<file path="config.mk">
export PLATFORM = ihp-sg13g2
export DESIGN_NAME = timeclock_set_ctrl_flat
export DESIGN_NICKNAME = d
export VERILOG_FILES = /design/src/rtl/timeclock_set_ctrl_if.sv /design/src/rtl/timeclock_set_ctrl.sv /design/src/flat_wrapper.sv
export SDC_FILE = /design/constraint.sdc
export NUM_CORES = 1
export LEC_CHECK = 0
export ABC_AREA = 0
export BUFFER_PORTS_ARGS = -buffer_cell sg13g2_buf_2
export CORE_MARGIN = 18
export CORE_UTILIZATION = 40
export CTS_BUF_LIST = sg13g2_buf_8 sg13g2_buf_16
export CTS_CLUSTER_SIZE = 4
export DETAILED_ROUTE_END_ITERATION = 10
export PLACE_DENSITY_LB_ADDON = 0.08
export SYNTH_ARGS = -nofsm -noshare
export SYNTH_HDL_FRONTEND = slang
export SYNTH_SLANG_ARGS = --single-unit
</file>
<file path="constraint.sdc">
create_clock -name i_clk -period 1.1 [get_ports i_clk]
set_clock_uncertainty 0.05 [all_clocks]
set_input_delay 0.055 -clock i_clk [delete_from_list [all_inputs] [get_ports i_clk]]
set_output_delay 0.055 -clock i_clk [all_outputs]
set_load 0.01 [all_outputs]
</file>
<file path="src/rtl/timeclock_set_ctrl_if.sv">
// Purpose : bundles the tick/button inputs and the time/display outputs of the
//           time clock set controller into one port.
// Ports   : i_tick, i_btn_set, i_btn_next, i_btn_up (to controller);
//           o_hour, o_min, o_sec, o_msec, o_state, o_disp_sel,
//           o_blank_digits (from controller).
//           The master modport drives the inputs; the slave modport is the controller.
interface timeclock_set_ctrl_if;
  logic       i_tick;
  logic       i_btn_set;
  logic       i_btn_next;
  logic       i_btn_up;
  logic [5:0] o_hour;
  logic [5:0] o_min;
  logic [5:0] o_sec;
  logic [6:0] o_msec;
  logic [1:0] o_state;
  logic       o_disp_sel;
  logic [3:0] o_blank_digits;

  modport master (
    output i_tick, i_btn_set, i_btn_next, i_btn_up,
    input  o_hour, o_min, o_sec, o_msec, o_state, o_disp_sel, o_blank_digits
  );

  modport slave (
    input  i_tick, i_btn_set, i_btn_next, i_btn_up,
    output o_hour, o_min, o_sec, o_msec, o_state, o_disp_sel, o_blank_digits
  );
endinterface

</file>
<file path="src/rtl/timeclock_set_ctrl.sv">
// Purpose     : time registers (hh:mm:ss.cc) run from a 100 Hz tick, plus a
//               button-driven set mode with field blink and display page select.
// Latency     : a tick or button edge sampled at edge k shows on the outputs after edge k.
// Backpressure: none; every tick and button edge is consumed in the cycle it arrives.
// Ports       : i_clk, i_reset (async, active-low), bus (slave modport of
//               timeclock_set_ctrl_if carrying tick, buttons and all outputs).
module timeclock_set_ctrl #(
  parameter int BLINK_TICKS = 50
) (
  input  logic                 i_clk,
  input  logic                 i_reset,
  timeclock_set_ctrl_if.slave  bus
);

  typedef enum logic [1:0] {
    RUN      = 2'b00,
    SET_HOUR = 2'b01,
    SET_MIN  = 2'b10,
    SET_SEC  = 2'b11
  } state_t;

  localparam int CW = (BLINK_TICKS > 1) ? $clog2(BLINK_TICKS) : 1;

  state_t        state;
  state_t        state_nxt;
  logic [5:0]    hour;
  logic [5:0]    min;
  logic [5:0]    sec;
  logic [6:0]    msec;
  logic          page_pref;
  logic [CW-1:0] blink_cnt;
  logic          blink_phase;
  logic          prev_set;
  logic          prev_next;
  logic          prev_up;
  logic          disp_sel;
  logic [3:0]    blank;

  // Rising-edge detection against the previous sample; prev resets to 0 so a
  // button already held at reset release counts as an edge.
  logic edge_set, edge_next, edge_up;
  assign edge_set  = bus.i_btn_set  & ~prev_set;
  assign edge_next = bus.i_btn_next & ~prev_next;
  assign edge_up   = bus.i_btn_up   & ~prev_up;

  // One action per cycle: set beats next, next beats up.
  logic act_set, act_next, act_up;
  assign act_set  = edge_set;
  assign act_next = edge_next & ~edge_set;
  assign act_up   = edge_up & ~edge_next & ~edge_set;

  always_ff @(posedge i_clk or negedge i_reset) begin
    if (!i_reset) begin
      prev_set  <= 1'b0;
      prev_next <= 1'b0;
      prev_up   <= 1'b0;
    end else begin
      prev_set  <= bus.i_btn_set;
      prev_next <= bus.i_btn_next;
      prev_up   <= bus.i_btn_up;
    end
  end

  always_ff @(posedge i_clk or negedge i_reset) begin
    if (!i_reset) state <= RUN;
    else          state <= state_nxt;
  end

  always_comb begin
    state_nxt = state;
    disp_sel  = page_pref;
    blank     = 4'b0000;
    case (state)
      RUN: begin
        if (act_set) state_nxt = SET_HOUR;
      end
      SET_HOUR: begin
        disp_sel = 1'b1;
        if (blink_phase) blank = 4'b0011;
        if (act_set)       state_nxt = RUN;
        else if (act_next) state_nxt = SET_MIN;
      end
      SET_MIN: begin
        disp_sel = 1'b1;
        if (blink_phase) blank = 4'b1100;
        if (act_set)       state_nxt = RUN;
        else if (act_next) state_nxt = SET_SEC;
      end
      SET_SEC: begin
        disp_sel = 1'b0;
        if (blink_phase) blank = 4'b0011;
        if (act_set)       state_nxt = RUN;
        else if (act_next) state_nxt = SET_HOUR;
      end
      default: state_nxt = RUN;
    endcase
  end

  // Time registers. In RUN a set edge drops any coincident tick and zeroes
  // msec; msec then stays 0 because ticks are ignored in set states.
  always_ff @(posedge i_clk or negedge i_reset) begin
    if (!i_reset) begin
      hour <= 6'd0;
      min  <= 6'd0;
      sec  <= 6'd0;
      msec <= 7'd0;
    end else if (state == RUN) begin
      if (act_set) begin
        msec <= 7'd0;
      end else if (bus.i_tick) begin
        if (msec == 7'd99) begin
          msec <= 7'd0;
          if (sec == 6'd59) begin
            sec <= 6'd0;
            if (min == 6'd59) begin
              min  <= 6'd0;
              hour <= (hour == 6'd23) ? 6'd0 : hour + 6'd1;
            end else begin
              min <= min + 6'd1;
            end
          end else begin
            sec <= sec + 6'd1;
          end
        end else begin
          msec <= msec + 7'd1;
        end
      end
    end else if (act_up) begin
      case (state)
        SET_HOUR: hour <= (hour == 6'd23) ? 6'd0 : hour + 6'd1;
        SET_MIN:  min  <= (min  == 6'd59) ? 6'd0 : min  + 6'd1;
        SET_SEC:  sec  <= (sec  == 6'd59) ? 6'd0 : sec  + 6'd1;
        default:  ;
      endcase
    end
  end

  // Page preference only changes on a next edge in RUN; set mode forces the
  // page through the decode above without touching it.
  always_ff @(posedge i_clk or negedge i_reset) begin
    if (!i_reset)                  page_pref <= 1'b1;
    else if (state == RUN && act_next) page_pref <= ~page_pref;
  end

  // Blink timer is held clear in RUN and restarted by every action, so a
  // freshly entered or edited field is shown for a full half-period.
  always_ff @(posedge i_clk or negedge i_reset) begin
    if (!i_reset) begin
      blink_cnt   <= '0;
      blink_phase <= 1'b0;
    end else if (state == RUN || act_set || act_next || act_up) begin
      blink_cnt   <= '0;
      blink_phase <= 1'b0;
    end else if (bus.i_tick) begin
      if (blink_cnt == CW'(BLINK_TICKS - 1)) begin
        blink_cnt   <= '0;
        blink_phase <= ~blink_phase;
      end else begin
        blink_cnt <= blink_cnt + 1'b1;
      end
    end
  end

  assign bus.o_hour         = hour;
  assign bus.o_min          = min;
  assign bus.o_sec          = sec;
  assign bus.o_msec         = msec;
  assign bus.o_state        = state;
  assign bus.o_disp_sel     = disp_sel;
  assign bus.o_blank_digits = blank;

endmodule

</file>
<file path="src/flat_wrapper.sv">
// flat-port wrapper written by rule: the top's interface ports become plain ports
module timeclock_set_ctrl_flat 
#(
  parameter int BLINK_TICKS = 50
)
  (i_clk, i_reset, bus_i_tick, bus_i_btn_set, bus_i_btn_next, bus_i_btn_up, bus_o_hour, bus_o_min, bus_o_sec, bus_o_msec, bus_o_state, bus_o_disp_sel, bus_o_blank_digits);
  timeclock_set_ctrl_if bus_i ();
  input  logic i_clk;
  input  logic i_reset;
  input wire logic [$bits(bus_i.i_tick)-1:0] bus_i_tick;
  input wire logic [$bits(bus_i.i_btn_set)-1:0] bus_i_btn_set;
  input wire logic [$bits(bus_i.i_btn_next)-1:0] bus_i_btn_next;
  input wire logic [$bits(bus_i.i_btn_up)-1:0] bus_i_btn_up;
  output wire logic [$bits(bus_i.o_hour)-1:0] bus_o_hour;
  output wire logic [$bits(bus_i.o_min)-1:0] bus_o_min;
  output wire logic [$bits(bus_i.o_sec)-1:0] bus_o_sec;
  output wire logic [$bits(bus_i.o_msec)-1:0] bus_o_msec;
  output wire logic [$bits(bus_i.o_state)-1:0] bus_o_state;
  output wire logic [$bits(bus_i.o_disp_sel)-1:0] bus_o_disp_sel;
  output wire logic [$bits(bus_i.o_blank_digits)-1:0] bus_o_blank_digits;
  assign bus_i.i_tick = bus_i_tick;
  assign bus_i.i_btn_set = bus_i_btn_set;
  assign bus_i.i_btn_next = bus_i_btn_next;
  assign bus_i.i_btn_up = bus_i_btn_up;
  assign bus_o_hour = bus_i.o_hour;
  assign bus_o_min = bus_i.o_min;
  assign bus_o_sec = bus_i.o_sec;
  assign bus_o_msec = bus_i.o_msec;
  assign bus_o_state = bus_i.o_state;
  assign bus_o_disp_sel = bus_i.o_disp_sel;
  assign bus_o_blank_digits = bus_i.o_blank_digits;
  timeclock_set_ctrl #(.BLINK_TICKS(BLINK_TICKS)) u_core (.i_clk(i_clk), .i_reset(i_reset), .bus(bus_i));
endmodule
</file>
### Word-level counts from Yosys, hierarchy flattened

Cells that the tools add are included.

| storage, ports and cells | value |
|---|---|
| word-level logic and storage cells | 111 |
| RAM bits | 0 |
| bits of input ports | 6 |
| register bits | 38 |
| output and inout port bits | 32 |
| bits in latches | 0 |
| ROM bits | 0 |
| memories | 0 |

| cells by class | value |
|---|---|
| equal/unequal tests | 17 |
| shifts and indexed selects | 0 |
| div/mod/pow operators | 0 |
| bitwise gates (word level) | 13 |
| multiplexer cells | 45 |
| magnitude comparators | 0 |
| $add $sub $neg | 5 |
| reductions and logical operators | 20 |
| multiply operators | 0 |

Operators with widths:

| operator | number |
|---|---|
| 6-bit two-way mux | 27 |
| 6-bit by 1-bit adder with 6-bit output, second input constant | 4 |
| 7-bit two-way mux | 3 |
| 6-bit == test, second input constant | 3 |
| 2-bit two-way mux | 8 |
| 2-bit nonzero test | 7 |
| 2-bit inequality test, second input constant | 5 |
| 3-bit by 1-bit inequality test with 1-bit output, second input constant | 3 |
| 2-bit case mux with 4 select lines | 1 |
| 4-bit case mux with 2 select lines | 1 |
| 7-bit by 1-bit adder with 7-bit output, second input constant | 1 |
| 7-bit == test, second input constant | 1 |
| 1-bit NOT | 7 |
| 7-bit AND reduction | 1 |
| 1-bit bitwise AND | 6 |
| 6-bit by 5-bit == test with 1-bit output, second input constant | 1 |
| 6-bit AND reduction | 1 |
| 5-bit AND reduction | 1 |
| 2-bit == test, second input constant | 2 |
| 4-bit two-way mux | 1 |
| 2-bit AND reduction | 2 |
| 4-bit AND reduction | 1 |
| 2-bit OR reduction | 2 |
| 1-bit logical OR | 3 |
| other kinds (6) | 8 |

### Logic depth before layout (Yosys ltp)

Gate-level depths: netlist of run 1.

| logic depth | value |
|---|---|
| word-level depth | 8 |
| mapped depth | 6 |
| depth with buffers taken out | 5 |

### Worst setup path after synthesis of run 1

OpenSTA, ideal clock, no wires.

| path | value |
|---|---|
| path type | register to register |
| from | register u_core.state[1] (netlist: u_core.bus.o_state[1]) |
| to | register u_core.min[5] (netlist: u_core.bus.o_min[5]) |
| setup time | 122 ps |
| period minus slack after synthesis | 1274 ps |
| path slack | -174 ps |
| stages on the path, launching flop included | 6 |
| required time | 928 ps |
| arrival | 1102 ps |
| path buffers | 0 |
| path through | dfrbpq_1 -> or2_2 -> nor3_2 -> a21oi_2 -> nor4_1 -> mux2_1 |

| on the way | value |
|---|---|
| longest elaborated chain between the ends | 3 |

RTL lines:

| element | RTL line | RTL |
|---|---|---|
| start, declared | timeclock_set_ctrl.sv:24 | `state_t state;` |
| start signal, assigned | timeclock_set_ctrl.sv:66 | `else state <= state_nxt;` |
| 2-bit zero test or 2-bit == test (tied branches) | timeclock_set_ctrl.sv:107, timeclock_set_ctrl.sv:129 |  |
| 2-bit inequality test (no line) or 2-bit nonzero test (tied branches) | - |  |
| 6-bit AND reduction (no line) | - |  |
| end signal, assigned | timeclock_set_ctrl.sv:119 | `min <= min + 6'd1;` |
| end signal, assigned | timeclock_set_ctrl.sv:131 | `SET_MIN: min <= (min == 6'd59) ? 6'd0 : min + 6'd1;` |
| end, declared | timeclock_set_ctrl.sv:27 | `logic [5:0] min;` |

Parallel ways exist; a longest one is shown, timed or not.
A chain may end at the register's enable or synchronous reset.

### Worst setup path after layout of run 1

| path | value |
|---|---|
| from | register u_core.msec[1] (netlist: u_core.bus.o_msec[1]) |
| to | register u_core.hour[4] (netlist: u_core.bus.o_hour[4]) |

| on the way | value |
|---|---|
| longest elaborated chain between the ends | 3 |

RTL lines:

| element | RTL line | RTL |
|---|---|---|
| start, declared | timeclock_set_ctrl.sv:29 | `logic [6:0] msec;` |
| start signal, assigned | timeclock_set_ctrl.sv:125 | `msec <= msec + 7'd1;` |
| 7-bit == test | timeclock_set_ctrl.sv:111 | `if (msec == 7'd99) begin` |
| 2-bit inequality test (no line) | - |  |
| 7-bit AND reduction (no line) | - |  |
| end signal, assigned | timeclock_set_ctrl.sv:117 | `hour <= (hour == 6'd23) ? 6'd0 : hour + 6'd1;` |
| end signal, assigned | timeclock_set_ctrl.sv:130 | `SET_HOUR: hour <= (hour == 6'd23) ? 6'd0 : hour + 6'd1;` |
| end, declared | timeclock_set_ctrl.sv:26 | `logic [5:0] hour;` |

Every way passes these cells.

==> impl_metrics.toml, run 1 <==
[floorplan]
core_um2 = 8530
initial_core_util = 0.419
num_io_pins = 38
num_rows = 24
die_w_um = 131
n_tap_cell = 0
die_height_um = 131
die-area_um2 = 17100

[clock_network]
cts.path.max_buffers = 2
clock-root-buffer = "buf_8"
cts_max_level = 3
clk_pin_slew_worst_paths_ns = 0.03
clkSinkCount = 38
cts_buffers = 9
cts_tree = "done"
clock_latency_ns = 0.17

[timing]
finalCritPeriodShare = 1.08
hold_slack_ns = 0.0643
fmax_ghz = 0.845
relSlewSlack = 0.896
hold_viol = 0
maxSlewViolCount = 0
rsz0062_at_grt = "yes"
setup-violations-final = 18
fanout_violations = 0
tightest_slew_ns = 0.261
setup_ws_ns = -0.0831
final.min_clock_period_ns = 1.18

[layout]
fin_nets = 339
fin_cells = 337
areaGrowthSynthToFinish_pct = 41.0
drive_gt1_frac = 0.285
fillerInstances = 464
regArea_um2 = 1870
diodes = 0
multiInputGateArea_um2 = 1790

[placed_design]
placed_cells = 310
place.gp.congestion = 0.512
dp_hpwl_um = 5410
port_buffers = 37

[route]
drt_iter0_markers = 99
route.detailed.drc = 0
vias = 1859
drtPass1Iterations = 4
wl_metal3_um = 3350
vias_per_cell = 5.52
highest_layer = "Metal4"
wl_metal4_um = 60
wl_per_cell_um = 21.6
postRouteWirelength_um = 7270
ant_nets = 0
drt-metal2-wl_um = 3860

[synthesis]
syn_area_um2 = 3580
ys_warn_count = 1
synthCells = 213
syn_avg_cell_area_um2 = 16.8
yosysTopAreaCell = "dfrbpq_1"
post-synth-top-count-cell = "dfrbpq_1"
ys.flop_type = "dfrbpq_1"
synth_top_area_share = 0.520
ys_ff_latch = 38
synth_commonest_cells = "dfrbpq_1, nand2_1, nor2_1, o21ai_1, a21oi_1"
synth_nets = 219
ys_types = 28
ys_seq_area_frac = 0.520
synth_area_leaders = "dfrbpq_1, o21ai_1, nand2_1"

[power]
comb_power_share = 0.286
powerDensity_nw_per_um2 = 931
max-vdd-ir-drop_v = 0.0104
p_switching_mw = 1.23
seqPwrFrac = 0.501
clkPwrFrac = 0.213
p_leak_nw = 249
swShare = 0.261
p_int_mw = 3.47

[hold_path]
min_path_type = "primary input to async pin"

[grt]
grt_pass1_vias = 1983
antenna_found_initial = 0
grt_max_degree = 9
overflow = 0
grt_pass1_wl_um = 11600
grt.total_usage = 0.0605

[status]
status = "finished, violations left"
violations = "negative setup slack"

[critical_path]
cp-start-kind = "register"
ff2ff_path_depth = 6
worst_ep_required_time_ns = 1.10
crit_arrival_ns = 1.19
end_kind = "register"
critical_path_class = "register to register"
critPathMaxFanout = 4

[job]
cap_violations = 0
[final cells by class]
type / count / area share
clock buffers: 9 / 0.0421
clock inverters: 6 / 0.00647
inverters: 12 / 0.0129
multi-input cells: 158 / 0.355
flip-flops and latches: 38 / 0.370
repair buffers: 114 / 0.213
[sequential cells by signal, indices dropped and copies added (netlist names)]
signal              cells
u_core.page_pref        1
u_core.bus.o_state      2
u_core.bus.o_min        6
u_core.prev_next        1
u_core.bus.o_sec        6
u_core.prev_set         1
u_core.prev_up          1
u_core.bus.o_msec       7
u_core.bus.o_hour       6
u_core.blink_cnt        6
u_core.blink_phase      1
[layer usage]
metal | global-route usage | vias up
Metal5 | 0 | -
Metal4 | 0 | 0
Metal3 | 0.102 | 14
Metal2 | 0.145 | 822
Metal1 | - | 1023
[placed cells by master, fill, tap and decap left out, types with 2 or more instances in the layout]
cell type / netlist / routed
mux2_1: 7 / 7
nand3_1: 9 / 9
a21oi_1: 13 / 13
nand2b_1: 4 / 4
nor3_2: 1 / 9
xor2_1: 7 / 7
inv_1: 12 / 18
dfrbpq_2: 0 / 4
buf_2: 0 / 45
nor2b_1: 6 / 5
dlygate4sd3_1: 0 / 3
nor2_1: 18 / 13
o21ai_1: 18 / 18
or4_1: 3 / 3
xnor2_1: 7 / 7
nor4_2: 0 / 9
nand2_1: 20 / 19
dfrbpq_1: 38 / 34
and4_1: 4 / 3
a22oi_1: 2 / 2
nand4_1: 4 / 4
buf_8: 0 / 17
nor2_2: 1 / 6
and3_1: 2 / 2
buf_1: 4 / 57
nor3_1: 10 / 2
a21o_1: 4 / 4
and2_1: 5 / 5
[cells by family after synthesis]
group                     synth area share
AOI/OAI and AO/OA                    0.103
xor gates and xnor gates            0.0568
buffers and inverters               0.0304
DFF                                  0.520
muxes                               0.0355
and+or+nand+nor                      0.254
[worst max-delay path, cell delays in order (launching register included)]
cell,delay (ns)
dfrbpq_2,0.19
and2_1,0.09
and4_1,0.18
a21oi_2,0.14
buf_8,0.12
or4_1,0.19
a21o_1,0.12
[power by group through the flow]
stage,sequential [mW],combinational (mW),clock [mW]
2_1_floorplan,2.49,0.478,0
3_3_place_gp,2.36,1.19,0
5_1_grt,2.38,1.50,1.09
3_5_place_dp,2.36,1.19,0
4_1_cts,2.35,1.25,1.03
6_report,2.35,1.34,1.00
[what timing repair did]
| action | CTS | global route |
|---|---|---|
| hold endpoints to repair | 3 | 0 |
| gates resized for setup | 10 | 22 |
| pin swaps | 4 | 17 |
| gates cloned | 0 | 0 |
| setup buffers | 3 | 8 |
| setup endpoints to repair | 18 | 27 |
| hold buffers | 3 | 0 |
[worst paths after layout]
kind / startpoint / endpoint / slack, ns
setup reg to reg: u_core.bus.o_msec[1]$_DFFE_PN0P_ / u_core.bus.o_hour[4]$_DFFE_PN0P_ / -0.08
hold reg to reg: u_core.page_pref$_DFFE_PN1P_ / u_core.page_pref$_DFFE_PN1P_ / 0.24
max in group asynchronous: i_reset / u_core.bus.o_hour[4]$_DFFE_PN0P_ / 0.57
setup / recovery: u_core.bus.o_msec[1]$_DFFE_PN0P_ / u_core.bus.o_hour[4]$_DFFE_PN0P_ / -0.08
hold / removal: i_reset / u_core.prev_next$_DFF_PN0_ / 0.06
min in group i_clk: bus_i_btn_up / u_core.blink_cnt[4]$_DFFE_PN0P_ / 0.15
[stage by stage]
stage	setup TNS, ns	utilization	setup WS, ns	instance area, µm²	total power, mW
floorplan	-2.02	-	-0.145	3700	2.96
global route	-2.57	0.591	-0.168	5050	4.96
finish	-0.811	0.591	-0.0831	5050	4.70
CTS	-0.852	0.569	-0.0794	4850	4.64
global placement	-0.761	0.524	-0.0704	4470	3.55
detailed placement	-0.929	0.524	-0.0803	4470	3.55
Note: power is estimated with default switching activity, not from simulation.
==> inputs of run 2 (changes only) <==
--- a/config.mk
+++ b/config.mk
@@ -12,6 +12,7 @@
 export CTS_BUF_LIST = sg13g2_buf_8 sg13g2_buf_16
 export CTS_CLUSTER_SIZE = 4
 export DETAILED_ROUTE_END_ITERATION = 10
+export HOLD_SLACK_MARGIN = 0.12
 export PLACE_DENSITY_LB_ADDON = 0.08
 export SYNTH_ARGS = -nofsm -noshare
 export SYNTH_HDL_FRONTEND = slang
==> run 2 against run 1 <==
Compared with the run above:
- die area unchanged
- worst setup slack unchanged
- flip-flop and latch count unchanged
- design area increased by 0.32%
- register-to-register slack about the same
- routed wire length about the same
- count of clock-buffer cells in the layout unchanged
- the flow still finishes with violations (negative setup slack)
- non-clock buffer count increased by 1
- highest routed layer unchanged
==> impl_metrics.toml, run 2 (synthesized netlist as in run 1, its figures left out) <==
[route]
drt_iter0_markers = 83
wl_per_cell_um = 21.5
vias_per_cell = 5.51
ant_nets = 0
drtPass1Iterations = 4
postRouteWirelength_um = 7260
route.detailed.drc = 0
vias = 1861

[timing]
hold_slack_ns = 0.151
rsz0062_at_grt = "yes"
fanout_violations = 0
tightest_slew_ns = 0.261
relSlewSlack = 0.896
fmax_ghz = 0.845
finalCritPeriodShare = 1.08
maxSlewViolCount = 0
setup_ws_ns = -0.0831
final.min_clock_period_ns = 1.18
setup-violations-final = 18
hold_viol = 0

[hold_path]
min_path_type = "primary input to register"
holdPathStages = 4
hp-start = "bus_i_btn_up"
holdPathEnd = "u_core.blink_cnt[4]$_DFFE_PN0P_"

[grt]
grt_max_degree = 9
antenna_found_initial = 0
grt_pass1_wl_um = 11700
grt.total_usage = 0.0606
grt_pass1_vias = 1989
overflow = 0

[layout]
final_cell_mix = "buf_1, buf_2, dfrbpq_1"
diodes = 0
fin_nets = 340
areaGrowthSynthToFinish_pct = 41.4
fillerInstances = 463
finalInstanceArea_um2 = 5060
largest_reg_flops = 7
drive_gt1_frac = 0.284
final_common_cell = "buf_1"

[power]
p_int_mw = 3.47
max-vdd-ir-drop_v = 0.0104
clkPwrFrac = 0.213
swShare = 0.261
seqPwrFrac = 0.500
p_switching_mw = 1.23
p_leak_nw = 248
comb_power_share = 0.286
powerDensity_nw_per_um2 = 928

[status]
violations = "negative setup slack"
status = "finished, violations left"

[critical_path]
critPathMaxFanout = 4
cp-start-kind = "register"
end_kind = "register"
ff2ff_path_depth = 6
worst_ep_required_time_ns = 1.10
rr_startpoint = "u_core.bus.o_msec[1]$_DFFE_PN0P_"
critical_path_class = "register to register"
rrSetupSlack_ns = -0.08
rr_endpoint = "u_core.bus.o_hour[4]$_DFFE_PN0P_"
crit_arrival_ns = 1.19

[floorplan]
num_io_pins = 38
die_w_um = 131
num_rows = 24
n_tap_cell = 0
initial_core_util = 0.419
core_um2 = 8530
die-area_um2 = 17100
die_height_um = 131

[clock_network]
clock-root-buffer = "buf_8"
cts_max_level = 3
clkSinkCount = 38
cts_tree = "done"
cts_buffers = 9
clock_latency_ns = 0.17
clk_pin_slew_worst_paths_ns = 0.03
cts.path.max_buffers = 2

[job]
cap_violations = 0

[placed_design]
place_area_um2 = 4470
place.gp.congestion = 0.512
port_buffers = 37
dp_hpwl_um = 5410
run 2: power groups by stage:
stage / Combinational, mW / Sequential, mW / Clock [mW]
6_report: 1.35 / 2.35 / 1.00
5_1_grt: 1.50 / 2.38 / 1.09
3_5_place_dp: 1.19 / 2.36 / 0
3_3_place_gp: 1.19 / 2.36 / 0
4_1_cts: 1.26 / 2.35 / 1.03
2_1_floorplan: 0.478 / 2.49 / 0
run 2: critical path, cell delays in order, from the launching register on:
cell and delay, ns:
dfrbpq_2 0.19, and2_1 0.09, and4_1 0.18, a21oi_2 0.14
buf_8 0.12, or4_1 0.19, a21o_1 0.12
run 2: final cells by class:
cell class	instances	area, µm²	share of cell area
flip-flops and latches	38	1870	0.369
multi-input cells	158	1790	0.354
repair buffers	115	1090	0.215
clock buffers	9	212	0.0419
inverters	12	65.3	0.0129
clock inverters	6	32.7	0.00645
run 2: worst max path at each step:
stage	start	end	slack (ns)	cells past startpoint
4_1_cts	u_core.bus.o_msec[1]$_DFFE_PN0P_	u_core.bus.o_sec[5]$_DFFE_PN0P_	-0.08	6
5_1_grt	u_core.bus.o_msec[0]$_DFFE_PN0P_	u_core.bus.o_hour[2]$_DFFE_PN0P_	-0.17	7
2_1_floorplan	u_core.bus.o_state[1]$_DFFE_PN0P_	u_core.bus.o_min[1]$_DFFE_PN0P_	-0.15	6
3_5_place_dp	u_core.bus.o_msec[3]$_DFFE_PN0P_	u_core.bus.o_min[1]$_DFFE_PN0P_	-0.08	7
3_3_place_gp	u_core.prev_up$_DFF_PN0_	u_core.bus.o_hour[3]$_DFFE_PN0P_	-0.07	6
6_report	u_core.bus.o_msec[1]$_DFFE_PN0P_	u_core.bus.o_hour[4]$_DFFE_PN0P_	-0.08	6
run 2: timing repair:
action | 4_1_cts | 5_1_grt
hold buffers | 4 | 0
setup endpoints to repair | 18 | 27
gates resized for setup | 10 | 22
setup buffers | 3 | 8
pin swaps | 4 | 17
endpoints found under the hold margin | 4 | 0
run 2: per-layer routing:
layer   vias up  track usage  wire [µm]
Metal1     1025            -          -
Metal2      822        0.145       3860
Metal3       14        0.102       3340
Metal4        0            0         60
Metal5        -            0          0
run 2: stage by stage:
step / TNS [ns] / cells / worst slack [ns] / power (mW) / util
final: -0.811 / 338 / -0.0831 / 4.70 / 0.593
after global placement: -0.761 / 310 / -0.0704 / 3.55 / 0.524
after global routing: -2.57 / 338 / -0.168 / 4.97 / 0.593
after CTS: -0.852 / 332 / -0.0794 / 4.64 / 0.571
after detailed placement: -0.929 / 310 / -0.0803 / 3.55 / 0.524
after floorplan: -2.02 / 213 / -0.145 / 2.96 / -
==> inputs of run 3 (changes only) <==
--- a/config.mk
+++ b/config.mk
@@ -13,7 +13,7 @@
 export CTS_CLUSTER_SIZE = 4
 export DETAILED_ROUTE_END_ITERATION = 10
 export HOLD_SLACK_MARGIN = 0.12
-export PLACE_DENSITY_LB_ADDON = 0.08
+export PLACE_DENSITY = 0.7
 export SYNTH_ARGS = -nofsm -noshare
 export SYNTH_HDL_FRONTEND = slang
 export SYNTH_SLANG_ARGS = --single-unit
==> run 3 against run 2 <==
Compared with the run above:
- the flow still finishes with violations (negative setup slack)
- sequential power barely moved
- routed wire length rose by 3.5%
- die area stayed put
- core utilization is 0.62 points lower
- via count up 2.7%
- global-route usage up 0.24 points
- critical path type unchanged
- design area down 1.0%
- combinational power decreased by 4%
- worst hold slack improved by 0.028 ns
- sequential share of layout area up 0.35 points
- critical path depth unchanged
- register-to-register slack improved by 0.05 ns
==> impl_metrics.toml, run 3 (synthesized netlist as in run 1, its figures left out) <==
[status]
status = "finished, violations left"
violations = "negative setup slack"

[grt]
overflow = 0
grt_max_degree = 9
grt_pass1_wl_um = 12000
antenna_found_initial = 0
grt.total_usage = 0.0629
grt_pass1_vias = 1956

[layout]
largest_reg_flops = 7
fin_nets = 341
areaGrowthSynthToFinish_pct = 39.9
fin_cells = 339
diodes = 0
final_common_cell = "buf_1"
final_cell_mix = "buf_1, buf_2, dfrbpq_1"
drive_gt1_frac = 0.280

[route]
route.detailed.drc = 0
drtPass1Iterations = 4
ant_nets = 0
postRouteWirelength_um = 7520
wl_per_cell_um = 22.2
drt_iter0_markers = 70
vias = 1912
vias_per_cell = 5.64

[critical_path]
worst_ep_required_time_ns = 1.09
cp-start-kind = "register"
end_kind = "register"
critPathMaxFanout = 4
crit_arrival_ns = 1.13
critical_path_class = "register to register"
ff2ff_path_depth = 6

[timing]
hold_viol = 0
tns_ns = -0.206
fmax_ghz = 0.879
finalCritPeriodShare = 1.03
relSlewSlack = 0.900
maxSlewViolCount = 0
setup-violations-final = 10
fanout_violations = 0
rsz0062_at_grt = "yes"
final.min_clock_period_ns = 1.14
tightest_slew_ns = 0.252
setup_ws_ns = -0.0373

[power]
max-vdd-ir-drop_v = 0.00598
swShare = 0.266
seqPwrFrac = 0.504
p_leak_nw = 252
total_power_mw = 4.66
p_switching_mw = 1.24
powerDensity_nw_per_um2 = 930
comb_power_share = 0.279
clkPwrFrac = 0.217
p_int_mw = 3.42

[placed_design]
port_buffers = 37
dp_hpwl_um = 5590
placed_cells = 305
place.gp.congestion = 0.491

[hold_path]
holdPathStages = 4
min_path_type = "primary input to register"

[floorplan]
num_rows = 24
num_io_pins = 38
die-area_um2 = 17100
die_w_um = 131
initial_core_util = 0.419
core_um2 = 8530
n_tap_cell = 0
die_height_um = 131

[clock_network]
cts_tree = "done"
clock-root-buffer = "buf_8"
clkSinkCount = 38
cts_buffers = 9
clk_pin_slew_worst_paths_ns = 0.03
cts_max_level = 3
cts.path.max_buffers = 2
clock_latency_ns = 0.17

[job]
cap_violations = 0
-- run 3: worst paths after layout --
check	startpoint	endpoint	slack, ns
setup / recovery	u_core.bus.o_min[5]$_DFFE_PN0P_	u_core.bus.o_hour[5]$_DFFE_PN0P_	-0.04
hold / removal	bus_i_tick	u_core.bus.o_msec[2]$_DFFE_PN0P_	0.18
setup reg to reg	u_core.bus.o_min[5]$_DFFE_PN0P_	u_core.bus.o_hour[5]$_DFFE_PN0P_	-0.04
hold reg to reg	u_core.bus.o_hour[2]$_DFFE_PN0P_	u_core.bus.o_hour[2]$_DFFE_PN0P_	0.25
max in group asynchronous	i_reset	u_core.bus.o_state[0]$_DFFE_PN0P_	0.24
min in group asynchronous	i_reset	u_core.bus.o_sec[2]$_DFFE_PN0P_	0.45
-- run 3: area by class of cell --
| type | count | area [µm²] |
|---|---|---|
| timing repair buffer | 116 | 1040 |
| inverter | 12 | 65.3 |
| multi-input combinational | 158 | 1790 |
| clock buffer | 9 | 212 |
| fill | 458 | 3530 |
| clock inverter | 6 | 32.7 |
| sequential | 38 | 1870 |
-- run 3: through the flow --
step	hold WS, ns	setup WS (ns)	area [µm²]	util
after global placement	0.102	-0.0511	4440	0.520
after CTS	0.165	-0.0357	4860	0.569
final	0.180	-0.0373	5010	0.587
after floorplan	0.0372	-0.145	3700	-
after detailed placement	0.103	-0.0486	4440	0.520
after global routing	0.197	-0.108	5010	0.587
-- run 3: timing repair --
action / 4_1_cts / 5_1_grt
endpoints found under the setup margin: 18 / 27
endpoints found under the hold margin: 6 / 0
cloned: 0 / 0
hold buffers: 4 / 0
setup buffers: 5 / 11
pin swaps: 15 / 20
gates resized for setup: 12 / 17
-- run 3: power groups by stage --
stage	Clock, mW	Sequential, mW	Combinational [mW]
6_report	1.01	2.35	1.30
3_5_place_dp	0	2.36	1.17
5_1_grt	1.09	2.37	1.45
3_3_place_gp	0	2.35	1.16
2_1_floorplan	0	2.49	0.478
4_1_cts	1.03	2.35	1.25
-- run 3: routing by layer --
metal | wire length (µm) | vias to the layer above | GRT usage
Metal1 | - | 1026 | -
Metal2 | 4090 | 861 | 0.165
Metal3 | 3280 | 25 | 0.0957
Metal4 | 146 | 0 | 0
Metal5 | 0 | - | 0
-- run 3: worst max-delay path, stage by stage (launching register included) --
cell and delay [ns]:
dfrbpq_1 0.18, nand3_1 0.14, nor4_2 0.12, a22oi_1 0.14
buf_1 0.11, nor4_2 0.15, xnor2_1 0.12
